$ cat src/rtl/sipo_rx_ctrl_if.sv
`default_nettype none
// ============================================================
// Module  : sipo_rx_ctrl_if
// Purpose : SIPO control and byte valid/ready bundle for sipo_rx_ctrl
// Rev     : 1.0
// ============================================================
interface sipo_rx_ctrl_if;
  logic [7:0] sipo_dout_i;
  logic       sipo_data_o;
  logic       sipo_wr_en_o;
  logic       sipo_rst_o;
  logic [7:0] byte_o;
  logic       byte_valid_o;
  logic       byte_ready_i;

  // master = receive controller, slave = SIPO register plus byte consumer
  modport master (
    input  sipo_dout_i,
    input  byte_ready_i,
    output sipo_data_o,
    output sipo_wr_en_o,
    output sipo_rst_o,
    output byte_o,
    output byte_valid_o
  );

  modport slave (
    output sipo_dout_i,
    output byte_ready_i,
    input  sipo_data_o,
    input  sipo_wr_en_o,
    input  sipo_rst_o,
    input  byte_o,
    input  byte_valid_o
  );
endinterface

`default_nettype wire

$ cat src/rtl/sipo_rx_ctrl.sv
`default_nettype none
// ============================================================
// Module  : sipo_rx_ctrl
// Purpose : times a 1-start/8-data/1-stop serial frame into a SIPO
// Rev     : 1.0
// ============================================================
module sipo_rx_ctrl #(
  parameter int CLKS_PER_BIT = 16
) (
  input  wire logic      clk_i,
  input  wire logic      reset_n_i,
  input  wire logic      en_i,
  input  wire logic      rx_i,
  input  wire logic      overrun_clr_i,
  output logic           frame_err_o,
  output logic           overrun_o,
  sipo_rx_ctrl_if.master bus
);

  localparam int                 c_cnt_w    = $clog2(CLKS_PER_BIT);
  localparam logic [c_cnt_w-1:0] c_cnt_last = c_cnt_w'(CLKS_PER_BIT - 1);
  localparam logic [c_cnt_w-1:0] c_cnt_mid  = c_cnt_w'(CLKS_PER_BIT / 2 - 1);

  typedef enum logic [2:0] {
    S_IDLE  = 3'd0,
    S_START = 3'd1,
    S_DATA  = 3'd2,
    S_STOP  = 3'd3,
    S_BREAK = 3'd4
  } state_t;

  state_t             r_state;
  state_t             w_state_nxt;
  logic [c_cnt_w-1:0] r_baud;
  logic [c_cnt_w-1:0] w_baud_nxt;
  logic [2:0]         r_bit_idx;
  logic [2:0]         w_bit_idx_nxt;

  logic r_rx_meta;
  logic r_rx_s;
  logic r_rx_prev;
  logic w_rx_fall;
  logic w_term;

  logic w_wr_en;
  logic w_sipo_rst;
  logic w_frame_err;
  logic w_capture;

  logic [7:0] r_byte;
  logic       r_byte_valid;
  logic       r_overrun;

  // Presetting to 1 keeps reset release from looking like a start edge
  always_ff @(posedge clk_i or negedge reset_n_i) begin
    if (!reset_n_i) begin
      r_rx_meta <= 1'b1;
      r_rx_s    <= 1'b1;
      r_rx_prev <= 1'b1;
    end else begin
      r_rx_meta <= rx_i;
      r_rx_s    <= r_rx_meta;
      r_rx_prev <= r_rx_s;
    end
  end

  assign w_rx_fall = r_rx_prev & ~r_rx_s;
  assign w_term    = (r_baud == c_cnt_last);

  always_ff @(posedge clk_i or negedge reset_n_i) begin
    if (!reset_n_i) begin
      r_state   <= S_IDLE;
      r_baud    <= '0;
      r_bit_idx <= '0;
    end else begin
      r_state   <= w_state_nxt;
      r_baud    <= w_baud_nxt;
      r_bit_idx <= w_bit_idx_nxt;
    end
  end

  always_comb begin
    w_state_nxt   = r_state;
    w_baud_nxt    = r_baud + 1'b1;
    w_bit_idx_nxt = r_bit_idx;
    w_wr_en       = 1'b0;
    w_sipo_rst    = 1'b0;
    w_frame_err   = 1'b0;
    w_capture     = 1'b0;

    case (r_state)
      S_IDLE: begin
        w_baud_nxt = '0;
        if (en_i && w_rx_fall) begin
          w_state_nxt = S_START;
          w_sipo_rst  = 1'b1;
        end
      end
      S_START: begin
        if (r_baud == c_cnt_mid) begin
          w_baud_nxt = '0;
          if (!r_rx_s) begin
            w_state_nxt   = S_DATA;
            w_bit_idx_nxt = '0;
          end else begin
            w_state_nxt = S_IDLE;
          end
        end
      end
      S_DATA: begin
        if (w_term) begin
          w_baud_nxt    = '0;
          w_wr_en       = 1'b1;
          w_bit_idx_nxt = r_bit_idx + 3'd1;
          if (r_bit_idx == 3'd7) begin
            w_state_nxt = S_STOP;
          end
        end
      end
      S_STOP: begin
        if (w_term) begin
          w_baud_nxt = '0;
          if (r_rx_s) begin
            w_capture   = 1'b1;
            w_state_nxt = S_IDLE;
          end else begin
            w_frame_err = 1'b1;
            w_state_nxt = S_BREAK;
          end
        end
      end
      S_BREAK: begin
        w_baud_nxt = '0;
        if (r_rx_s) begin
          w_state_nxt = S_IDLE;
        end
      end
      default: begin
        w_state_nxt = S_IDLE;
        w_baud_nxt  = '0;
      end
    endcase

    // Disabling mid-frame abandons the partial byte and clears the SIPO
    if (r_state != S_IDLE && !en_i) begin
      w_state_nxt = S_IDLE;
      w_baud_nxt  = '0;
      w_sipo_rst  = 1'b1;
      w_wr_en     = 1'b0;
      w_frame_err = 1'b0;
      w_capture   = 1'b0;
    end
  end

  // A capture in the same cycle as ready keeps the new byte valid
  always_ff @(posedge clk_i or negedge reset_n_i) begin
    if (!reset_n_i) begin
      r_byte       <= 8'h00;
      r_byte_valid <= 1'b0;
      r_overrun    <= 1'b0;
    end else begin
      if (w_capture) begin
        r_byte       <= bus.sipo_dout_i;
        r_byte_valid <= 1'b1;
      end else if (bus.byte_ready_i) begin
        r_byte_valid <= 1'b0;
      end

      if (w_capture && r_byte_valid && !bus.byte_ready_i) begin
        r_overrun <= 1'b1;
      end else if (overrun_clr_i) begin
        r_overrun <= 1'b0;
      end
    end
  end

  assign bus.sipo_wr_en_o = w_wr_en;
  assign bus.sipo_data_o  = w_wr_en & r_rx_s;
  assign bus.sipo_rst_o   = w_sipo_rst;
  assign bus.byte_o       = r_byte;
  assign bus.byte_valid_o = r_byte_valid;
  assign frame_err_o      = w_frame_err;
  assign overrun_o        = r_overrun;

endmodule

`default_nettype wire

$ cat src/flat_wrapper.sv
// flat-port wrapper written by rule: the top's interface ports become plain ports
module sipo_rx_ctrl_flat 
#(
  parameter int CLKS_PER_BIT = 16
)
  (clk_i, reset_n_i, en_i, rx_i, overrun_clr_i, frame_err_o, overrun_o, bus_sipo_dout_i, bus_byte_ready_i, bus_sipo_data_o, bus_sipo_wr_en_o, bus_sipo_rst_o, bus_byte_o, bus_byte_valid_o);
  sipo_rx_ctrl_if bus_i ();
  input  wire logic clk_i;
  input  wire logic reset_n_i;
  input  wire logic en_i;
  input  wire logic rx_i;
  input  wire logic overrun_clr_i;
  output logic frame_err_o;
  output logic overrun_o;
  input wire logic [$bits(bus_i.sipo_dout_i)-1:0] bus_sipo_dout_i;
  input wire logic [$bits(bus_i.byte_ready_i)-1:0] bus_byte_ready_i;
  output wire logic [$bits(bus_i.sipo_data_o)-1:0] bus_sipo_data_o;
  output wire logic [$bits(bus_i.sipo_wr_en_o)-1:0] bus_sipo_wr_en_o;
  output wire logic [$bits(bus_i.sipo_rst_o)-1:0] bus_sipo_rst_o;
  output wire logic [$bits(bus_i.byte_o)-1:0] bus_byte_o;
  output wire logic [$bits(bus_i.byte_valid_o)-1:0] bus_byte_valid_o;
  assign bus_i.sipo_dout_i = bus_sipo_dout_i;
  assign bus_i.byte_ready_i = bus_byte_ready_i;
  assign bus_sipo_data_o = bus_i.sipo_data_o;
  assign bus_sipo_wr_en_o = bus_i.sipo_wr_en_o;
  assign bus_sipo_rst_o = bus_i.sipo_rst_o;
  assign bus_byte_o = bus_i.byte_o;
  assign bus_byte_valid_o = bus_i.byte_valid_o;
  sipo_rx_ctrl #(.CLKS_PER_BIT(CLKS_PER_BIT)) u_core (.clk_i(clk_i), .reset_n_i(reset_n_i), .en_i(en_i), .rx_i(rx_i), .overrun_clr_i(overrun_clr_i), .frame_err_o(frame_err_o), .overrun_o(overrun_o), .bus(bus_i));
endmodule
$ cat config.mk
export PLATFORM = asap7
export DESIGN_NAME = sipo_rx_ctrl_flat
export DESIGN_NICKNAME = d
export VERILOG_FILES = /design/src/rtl/sipo_rx_ctrl_if.sv /design/src/rtl/sipo_rx_ctrl.sv /design/src/flat_wrapper.sv
export SDC_FILE = /design/constraint.sdc
export NUM_CORES = 1
export LEC_CHECK = 0
export ABC_AREA = 1
export BUFFER_PORTS_ARGS = -buffer_cell BUFx4_ASAP7_75t_R
export CORE_MARGIN = 1
export CORE_UTILIZATION = 40
export CORNER = TC
export DETAILED_ROUTE_END_ITERATION = 8
export MAX_ROUTING_LAYER = M5
export SETUP_SLACK_MARGIN = 15.0
export SYNTH_ARGS = -nofsm -noshare
export SYNTH_HDL_FRONTEND = slang
export SYNTH_SLANG_ARGS = --single-unit
$ cat constraint.sdc
# times in ps, capacitances in fF
create_clock -name clk_i -period 225 [get_ports clk_i]
set_input_delay 33.75 -clock clk_i [delete_from_list [all_inputs] [get_ports clk_i]]
set_output_delay 33.75 -clock clk_i [all_outputs]
set_load 3 [all_outputs]
==> results.cfg, run 1 <==
[sta]
hold_violations = 0
min_period_over_period_pct = 133.4
slew_viol_final = 0
clock.fmax_mhz = 3332
fin_skew_ps = 4.558
tightest_slew_ps = 65.00
layout_setup_ws_ps = -75.15
max_slew_margin_pct = 79.69
setup_viol = 20
rsz0062_at_grt = true
min_period_ps = 300.1

[setup_path]
cp-start-kind = flip-flop
cpMostUsedCell = NOR2x1
critical_path_class = flip-flop to primary output
crit_chain = NOR2x1 > NAND2x1 > NOR2x1 > BUFx3 > NAND2x2 > NOR2x2 > AND2x4 > BUFx6f
cp_num_buf_inv = 2
critPathTopFamily = simple AND/OR/NAND/NOR gates
cp.required_ps = 191
slowest_stage = DFFASRHQNx1
cpPeakStageDelay_ps = 69
path_max_fanout = 2
arrival_ps = 266
crit_path_end_kind = primary output

[hold_path]
hold_class = primary input to flip-flop

[clock_tree]
cts-htree-levels = 1
cts_buffer_depth = 2
clk_latency_ps = 49
clkSlewWorstSetupHoldPaths_ps = 40
cts_tree = built
cts_root_buf = BUFx2
cts_buffers = 3
clock-sinks = 23

[final_layout]
diodes = 0
n_fill_cell = 268
finalNetCount = 258
drive_gt1_share_pct = 42.39
finalNonFillerCells = 295
fin_util_pct = 62.77
layout-area-overhead-vs-synth_pct = 48.98

[die]
fp.coreArea_um2 = 50.80
die_x_um = 9.314
rows = 26
fp.dieArea_um2 = 86.75
start_util_pct = 42.13
io_pins = 28
die_h_um = 9.314

[routing]
wl_per_cell_um = 1.359
vias_per_cell = 5.349
route.vias.total = 1578
m2Wirelength_um = 151
m4WireLength_um = 26
routed_wirelength_um = 401
drt-initial-drc-count = 17
antenna_left = 0
first_pass_iters = 4
wl_m3_um = 203
drc = 0

[status]
violations = negative setup slack
status = finished, violations left

[global_route]
grt_max_degree = 24
grt_pass1_vias = 1618
grt-ovfl-total = 0
grt_usage_pct = 8.124
grt_pass1_wl_um = 699

[placed_design]
dp_hpwl_um = 325.4
io_buffers = 27
dp.cells = 277
globalplace.congestion = 0.5734

[yosys]
async_flop_share_pct = 100.0
synth_area_um2 = 21.40
synth_most_common_cell = INVx1
yosysSeqAreaShare_pct = 40.74
avgSynthCellArea_um2 = 0.1436
synthDistinctLibCells = 25
synth.largest_area_cell = DFFASRHQNx1
synth.top_cells.by_count = INVx1 (24), DFFASRHQNx1 (23), NAND2x1 (16)
synth_area_leaders = DFFASRHQNx1 (41%), NOR3x1 (8.2%), AOI21x1 (8.2%)
synth_top_flop_cell = DFFASRHQNx1
yosysWarnings = 1
synth_seq_cells = 23
synth_top_area_share_pct = 40.74
postSynthCellCount = 149

[power]
leakage_nw = 31.71
ir_drop_mv = 3.474
powerDensity_nw_per_um2 = 11710
power_w = 0.0003735

[run]
maxCapViolations = 0
-- registers in the layout, summed over array words and instances, names as in the netlist --
register	flops
u_core.r_rx_prev	1
u_core.overrun_o	1
u_core.r_baud	4
u_core.r_rx_meta	1
u_core.bus.byte_valid_o	1
u_core.r_rx_s	1
u_core.r_bit_idx	3
u_core.bus.byte_o	8
u_core.r_state	3
-- metrics by stage --
step | cell area, um2 | setup slack [ps] | setup TNS, ps | hold WS [ps]
after global routing | 31.89 | -87.76 | -878.7 | 3.189
after global placement | 29.00 | -22.22 | -296.3 | 45.57
after CTS | 31.26 | -82.14 | -657.7 | 0.1044
after detailed placement | 29.00 | -24.94 | -351.8 | 45.75
after floorplan | 22.48 | -27.61 | -368.5 | 7.082
final | 31.89 | -75.15 | -667.7 | 5.980
-- routing by layer --
layer / vias up / share of wire [%] / track usage [%]
M5: 0 / 4.7 / 2.447
M3: 68 / 51 / 12.81
M7: - / 0 / -
M4: 28 / 6.5 / 1.688
M2: 850 / 38 / 13.43
M1: 632 / - / -
M6: 0 / 0 / -
-- worst reg2reg max path: cells and delay by family (launching register included) --
family          cells  stage delay, ps
buf+inv             4              75
simple gates        4              72
flops               1              69
compound gates      2              37
-- final timing paths --
check | start | endpoint | slack [ps] | cells past startpoint
setup / recovery | u_core.r_baud[0]$_DFF_PN0_ | bus_sipo_data_o | -75 | 8
hold / removal | bus_sipo_dout_i[4] | u_core.bus.byte_o[4]$_DFFE_PN0P_ | 6 | 3
setup reg to reg | u_core.r_baud[0]$_DFF_PN0_ | u_core.r_state[1]$_DFFE_PN0P_ | -46 | 10
hold reg to reg | u_core.r_rx_meta$_DFF_PN1_ | u_core.r_rx_s$_DFF_PN1_ | 45 | 1
max in group asynchronous | reset_n_i | u_core.r_rx_meta$_DFF_PN1_ | 170 | 3
min in group asynchronous | reset_n_i | u_core.r_state[0]$_DFFE_PN0P_ | 15 | 3
-- report_power, final --
group	switching [W]	internal, W
Sequential	0.00000622	0.0000984
Clock	0.0000368	0.0000182
Combinational	0.000114	0.0000998
-- layout make-up --
cell class              count  area, um2  area share (%)
tie cells                  23      1.006           3.155
well taps                  52      1.516           4.755
clock buffers               4     0.2916          0.9145
repair buffers             72      7.669           24.05
multi-input cells          94      11.34           35.57
flip-flops and latches     23      8.719           27.34
inverters                  27      1.341           4.207
-- cells in the final DEF (no fill, tap or decap), drive strengths merged --
cell	count
BUF	76
INV	27
DFFASRHQN	23
TIEHI	23
NAND2	19
AOI21	15
NOR2	14
OAI21	11
NOR3	11
AND3	6
NAND3	4
AND2	4
OR2	4
AO21	2
OR4	1
OAI22	1
OA211	1
XNOR2	1
-- cell families after synthesis --
| kind of cell | count (synthesis) | synth area share [%] |
|---|---|---|
| buffers and inverters | 32 | 10.22 |
| AOI/OAI and AO/OA | 30 | 16.21 |
| and+or+nand+nor | 62 | 31.88 |
| other | 1 | 0.2044 |
| DFF | 23 | 40.74 |
| xor gates and xnor gates | 1 | 0.7493 |
-- what timing repair did --
item | 4_1_cts | 5_1_grt
setup endpoints to repair | 24 | 23
pin swaps | 14 | 15
hold endpoints to repair | 24 | 4
setup buffers | 8 | 5
hold buffers | 2 | 2
gates resized for setup | 23 | 6
cloned | 1 | 0
Power figures use the tool's default switching activity.
==> run 2: changes to the inputs <==
Settings changed: ABC_AREA 1 to 0, ABC_CLOCK_PERIOD_IN_PS from default to 267.
Clock period 225 ps to 267 ps, I/O delays scaled along.
==> run 2 against run 1 <==
The run still ends with negative setup slack unresolved. Non-clock buffer count shrank 13. Synthesized area is 16% lower. Sequential power fell by 24%. Routed wire length down 13%. Synthesized cell count shrank 14%. Hold slack improved by 2.5 ps. Global-route usage decreased by 0.44 points. Combinational power is 66% lower. Critical endpoint is now bus_sipo_rst_o.
==> results.cfg, run 2 <==
[power]
power_w = 0.0002098
switchingPower_w = 0.00006720
internal_power_w = 0.0001426
p_seq_share_pct = 38.0
leakage_nw = 25.29
clkPwrFrac_pct = 27.6
pwr-share-comb_pct = 34.4
p_sw_share_pct = 32.03
powerDensity_nw_per_um2 = 7868
ir_drop_mv = 2.700

[status]
status = finished, violations left
violations = negative setup slack

[setup_path]
arrival_ps = 278
critical_path_class = flip-flop to primary output
cp.required_ps = 227
slowest_stage = DFFASRHQNx1
cp-start-kind = flip-flop
cpPeakStageDelay_ps = 87
crit_path_end_kind = primary output
crit_chain = OA211x2 > AO32x1 > NOR2x1 > AO21x1 > BUFx6f
path_max_fanout = 6

[sta]
hold_violations = 0
tightest_slew_ps = 60.02
max_slew_margin_pct = 81.24
setup_viol = 13
rsz0062_at_grt = true
min_period_over_period_pct = 119.1
fin_skew_ps = 4.768
layout_setup_ws_ps = -51.00
min_period_ps = 318.0
slew_viol_final = 0
clock.fmax_mhz = 3145

[routing]
antenna_left = 0
wl_per_cell_um = 1.355
route.vias.total = 1392
wl_m3_um = 176
m2Wirelength_um = 130
vias_per_cell = 5.438
routed_wirelength_um = 347
m4WireLength_um = 27
drc = 0
first_pass_iters = 2
highest_layer = M5
drt-initial-drc-count = 18

[clock_tree]
clkSlewWorstSetupHoldPaths_ps = 40
cts-htree-levels = 1
cts_root_buf = BUFx2
cts_buffer_depth = 2
cts_buffers = 3
clk_latency_ps = 48
clock-sinks = 23
cts_tree = built

[yosys]
yosysSeqAreaShare_pct = 48.23
avgSynthCellArea_um2 = 0.1412
synth_most_common_cell = DFFASRHQNx1
yosys.area_share.simple_pct = 25.40
postSynthCellCount = 128
synthDistinctLibCells = 24
synthXorXnorAreaFrac_pct = 0.8871
yosysWarnings = 1
synth_top_flop_cell = DFFASRHQNx1
synth.top_cells.by_count = DFFASRHQNx1 (23), INVx1 (20), NAND2x1 (13)
synth_comb_area_leader = simple AND/OR/NAND/NOR gates
synth_compound_area_share_pct = 15.56
synth.largest_area_cell = DFFASRHQNx1
synth_area_um2 = 18.08
synth_seq_cells = 23
synth_adder_area_share_pct = 0
async_flop_share_pct = 100.0
synth_area_leaders = DFFASRHQNx1 (48%), NAND2x1 (6.3%), OA21x2 (6.2%)
synth_top_area_share_pct = 48.23

[die]
die_x_um = 8.722
fp.coreArea_um2 = 43.39
fp.dieArea_um2 = 76.07
rows = 24
io_pins = 28
start_util_pct = 41.67
die_h_um = 8.722

[run]
maxCapViolations = 0

[placed_design]
dp.cells = 238
globalplace.congestion = 0.5424
io_buffers = 27
pre_cts_ws_ps = -8.719
placed_cell_area_um2 = 24.17
dp_hpwl_um = 271.3

[hold_path]
hold_class = primary input to asynchronous set/reset pin

[final_layout]
stdcell_area_um2 = 26.67
drive_gt1_share_pct = 46.63
layout-area-overhead-vs-synth_pct = 47.50
largest_reg_flops = 8
diodes = 0
layout_common_cells = BUFx4 (23), DFFASRHQNx1 (23), TIEHIx1 (23), BUFx3 (21), INVx1 (19)
finalNonFillerCells = 256
finalNetCount = 223

[global_route]
grt_pass1_wl_um = 589
grt_pass1_vias = 1382
grt_usage_pct = 7.688
grt_max_degree = 24
grt-ovfl-total = 0
run 2: cell families (layout without fill, tap and decap cells):
family / Yosys count / after routing
other cells: 1 / 23
buf+inv: 26 / 84
simple gates: 50 / 50
flops: 23 / 23
xor+xnor: 1 / 1
compound gates: 27 / 27
run 2: worst paths after layout:
kind / start / depth (start not counted) / slack, ps / endpoint
setup / recovery: u_core.r_state[1]$_DFFE_PN0P_ / 5 / -51 / bus_sipo_rst_o
hold / removal: reset_n_i / 2 / 9 / u_core.bus.byte_o[2]$_DFFE_PN0P_
setup reg to reg: u_core.r_state[1]$_DFFE_PN0P_ / 7 / -15 / u_core.bus.byte_o[7]$_DFFE_PN0P_
hold reg to reg: u_core.r_rx_meta$_DFF_PN1_ / 1 / 46 / u_core.r_rx_s$_DFF_PN1_
max in group asynchronous: reset_n_i / 2 / 218 / u_core.r_rx_prev$_DFF_PN1_
min in group clk_i: rx_i / 2 / 10 / u_core.r_rx_meta$_DFF_PN1_
run 2: final cells by class:
class | instances | area, um2
fillers | 231 | 16.72
flip-flops and latches | 23 | 8.719
multi-input cells | 78 | 8.048
repair buffers | 59 | 6.080
well taps | 48 | 1.400
tie cells | 23 | 1.006
inverters | 21 | 0.9914
clock buffers | 4 | 0.4228
run 2: timing repair:
action                     4_1_cts  5_1_grt
setup buffers                    6        4
hold endpoints to repair        23        0
pin swaps                       16        8
gates cloned                     0        0
hold buffers                     4        0
gates resized for setup         17        6
setup endpoints to repair       17       18
run 2: power groups by stage:
stage	combinational, W	clock, W	sequential [W]
global placement	0.0000646	0	0.0000819
CTS	0.0000691	0.0000587	0.0000796
finish	0.0000722	0.0000579	0.0000797
global route	0.0000752	0.0000610	0.0000799
detailed placement	0.0000652	0	0.0000819
floorplan	0.0000365	0	0.0000830
run 2: worst max-delay path: cells and delay by family, from the launching register on:
family                 cells  cell delay [ps]
AO/OA/AOI/OAI              3              108
buffers and inverters      1               18
flip-flops                 1               87
AND/OR/NAND/NOR            1               16
run 2: metal layers:
layer	vias to the layer above	global-route usage, %
M4	14	2.359
M5	0	1.740
M2	761	12.80
M7	-	-
M6	0	-
M3	63	11.90
M1	554	-
run 2: metrics by stage:
step,setup TNS [ps],hold WS [ps],utilization (%)
floorplan,-68.34,13.38,-
global placement,-9.046,48.03,55.71
detailed placement,-26.19,47.89,55.71
CTS,-199.0,8.638,59.91
global route,-316.6,7.199,61.46
finish,-205.4,8.529,61.46
==> run 3: changes to the inputs <==
Settings changed: RECOVER_POWER from default to 25.
==> run 3 against run 2 <==
The flow still finishes with violations (negative setup slack). First-iteration DRC count unchanged. Routed wire length stayed put. Largest cell class unchanged. Highest routed layer unchanged. Final cell count unchanged. Hold slack gained 1.7 ps.
==> results.cfg, run 3 (synthesis results as in run 2) <==
[hold_path]
hp-start = rx_i
whs_endpoint = u_core.r_rx_meta$_DFF_PN1_
hold_depth = 2
hold_class = primary input to flip-flop

[clock_tree]
clock-sinks = 23
cts_buffers = 3
clkSlewWorstSetupHoldPaths_ps = 40
cts_tree = built
cts_root_buf = BUFx2
cts-htree-levels = 1
clk_latency_ps = 48
cts_buffer_depth = 2

[power]
p_seq_share_pct = 38.0
p_sw_share_pct = 32.05
internal_power_w = 0.0001424
powerDensity_nw_per_um2 = 7870
ir_drop_mv = 2.700
leakage_nw = 25.24
clkPwrFrac_pct = 27.6
switchingPower_w = 0.00006720
pwr-share-comb_pct = 34.4
power_w = 0.0002097

[die]
fp.coreArea_um2 = 43.39
die_h_um = 8.722
die_x_um = 8.722
io_pins = 28
start_util_pct = 41.67
rows = 24
fp.dieArea_um2 = 76.07

[setup_path]
cp.required_ps = 227
cp-start-kind = flip-flop
crit_path_end_kind = primary output
r2r_slack_ps = -15
arrival_ps = 278
critical_path_class = flip-flop to primary output
cpPeakStageDelay_ps = 87
crit_chain = OA211x2 > AO32x1 > NOR2x1 > AO21x1 > BUFx6f
path_max_fanout = 6
slowest_stage = DFFASRHQNx1
reg2reg_from = u_core.r_state[1]$_DFFE_PN0P_
r2r-end = u_core.bus.byte_o[7]$_DFFE_PN0P_
reg2reg_depth = 7

[run]
maxCapViolations = 0

[global_route]
grt_max_degree = 24
grt-ovfl-total = 0
grt_pass1_vias = 1382
grt_pass1_wl_um = 589
grt_usage_pct = 7.688

[final_layout]
finalNetCount = 223
layout_common_cells = DFFASRHQNx1 (23), TIEHIx1 (23), BUFx4 (22), BUFx3 (21), INVx1 (19)
largest_reg_flops = 8
layout-area-overhead-vs-synth_pct = 47.34
drive_gt1_share_pct = 46.63
diodes = 0

[sta]
max_slew_margin_pct = 66.94
slew_viol_final = 0
rsz0062_at_grt = true
clock.fmax_mhz = 3145
min_period_ps = 318.0
setup_viol = 13
tns_ps = -205.4
min_period_over_period_pct = 119.1
tightest_slew_ps = 105.8
layout_setup_ws_ps = -51.00
hold_violations = 0
fin_skew_ps = 4.768

[routing]
drt-initial-drc-count = 18
m4WireLength_um = 27
drc = 0
routed_wirelength_um = 347
vias_per_cell = 5.438
antenna_left = 0
m2Wirelength_um = 130
wl_m3_um = 176
first_pass_iters = 2
wl_per_cell_um = 1.355
route.vias.total = 1392

[placed_design]
dp_hpwl_um = 271.3
io_buffers = 27
globalplace.congestion = 0.5424

[status]
violations = negative setup slack
status = finished, violations left
-- run 3: changes by cell type in the layout (fill, tap and decap cells not counted) --
cell   before  now
BUFx2       7    8
BUFx4      23   22
-- run 3: area by class of cell --
| cell class | count | area, um2 |
|---|---|---|
| clock buffer | 4 | 0.4228 |
| fill | 232 | 16.75 |
| inverter | 21 | 0.9914 |
| multi-input combinational | 78 | 8.048 |
| sequential | 23 | 8.719 |
| tap | 48 | 1.400 |
| tie | 23 | 1.006 |
| timing repair buffer | 59 | 6.051 |
-- run 3: worst max-delay path, delay by kind of cell (launching register included) --
| family | cells | cell delay [ps] |
|---|---|---|
| compound gates | 3 | 108 |
| buf+inv | 1 | 18 |
| flops | 1 | 87 |
| simple gates | 1 | 16 |
-- run 3: per-stage QoR --
stage	instances	worst slack, ps	cell area (um2)	utilization (%)	hold WS (ps)
final	256	-51.00	26.64	61.39	10.18
after global routing	256	-60.85	26.64	61.39	8.119
after CTS	252	-55.33	26.00	59.91	8.638
after detailed placement	238	-8.719	24.17	55.71	47.89
after global placement	238	-4.901	24.17	55.71	48.03
after floorplan	150	-20.22	19.04	-	13.38
-- run 3: worst max path at each step --
stage / to / startpoint / depth (start not counted)
floorplan: u_core.bus.byte_o[6]$_DFFE_PN0P_ / u_core.r_baud[0]$_DFF_PN0_ / 7
global placement: u_core.overrun_o$_DFFE_PN0P_ / u_core.r_baud[0]$_DFF_PN0_ / 6
detailed placement: bus_sipo_rst_o / u_core.r_state[1]$_DFFE_PN0P_ / 6
CTS: bus_sipo_rst_o / u_core.r_state[1]$_DFFE_PN0P_ / 6
global route: bus_sipo_rst_o / u_core.r_state[1]$_DFFE_PN0P_ / 5
finish: bus_sipo_rst_o / u_core.r_state[1]$_DFFE_PN0P_ / 5
-- run 3: routing by layer --
layer	share of wire [%]	vias to the layer above	global-route usage [%]
M2	37	761	12.80
M3	51	63	11.90
M4	7.8	14	2.359
M6	0	0	-
M7	0	-	-
M1	-	554	-
M5	3.7	0	1.740
-- run 3: power by group through the flow --
| stage | clock (W) | combinational, W | sequential (W) |
|---|---|---|---|
| CTS | 0.0000587 | 0.0000691 | 0.0000796 |
| global placement | 0 | 0.0000646 | 0.0000819 |
| finish | 0.0000579 | 0.0000721 | 0.0000797 |
| detailed placement | 0 | 0.0000652 | 0.0000819 |
| global route | 0.0000610 | 0.0000750 | 0.0000799 |
| floorplan | 0 | 0.0000365 | 0.0000830 |
-- run 3: what timing repair did --
action | in CTS | in global routing
pin swaps | 16 | 8
endpoints found under the hold margin | 23 | 0
endpoints found under the setup margin | 17 | 18
resized for setup | 17 | 6
setup buffers | 6 | 4
hold buffers | 4 | 0
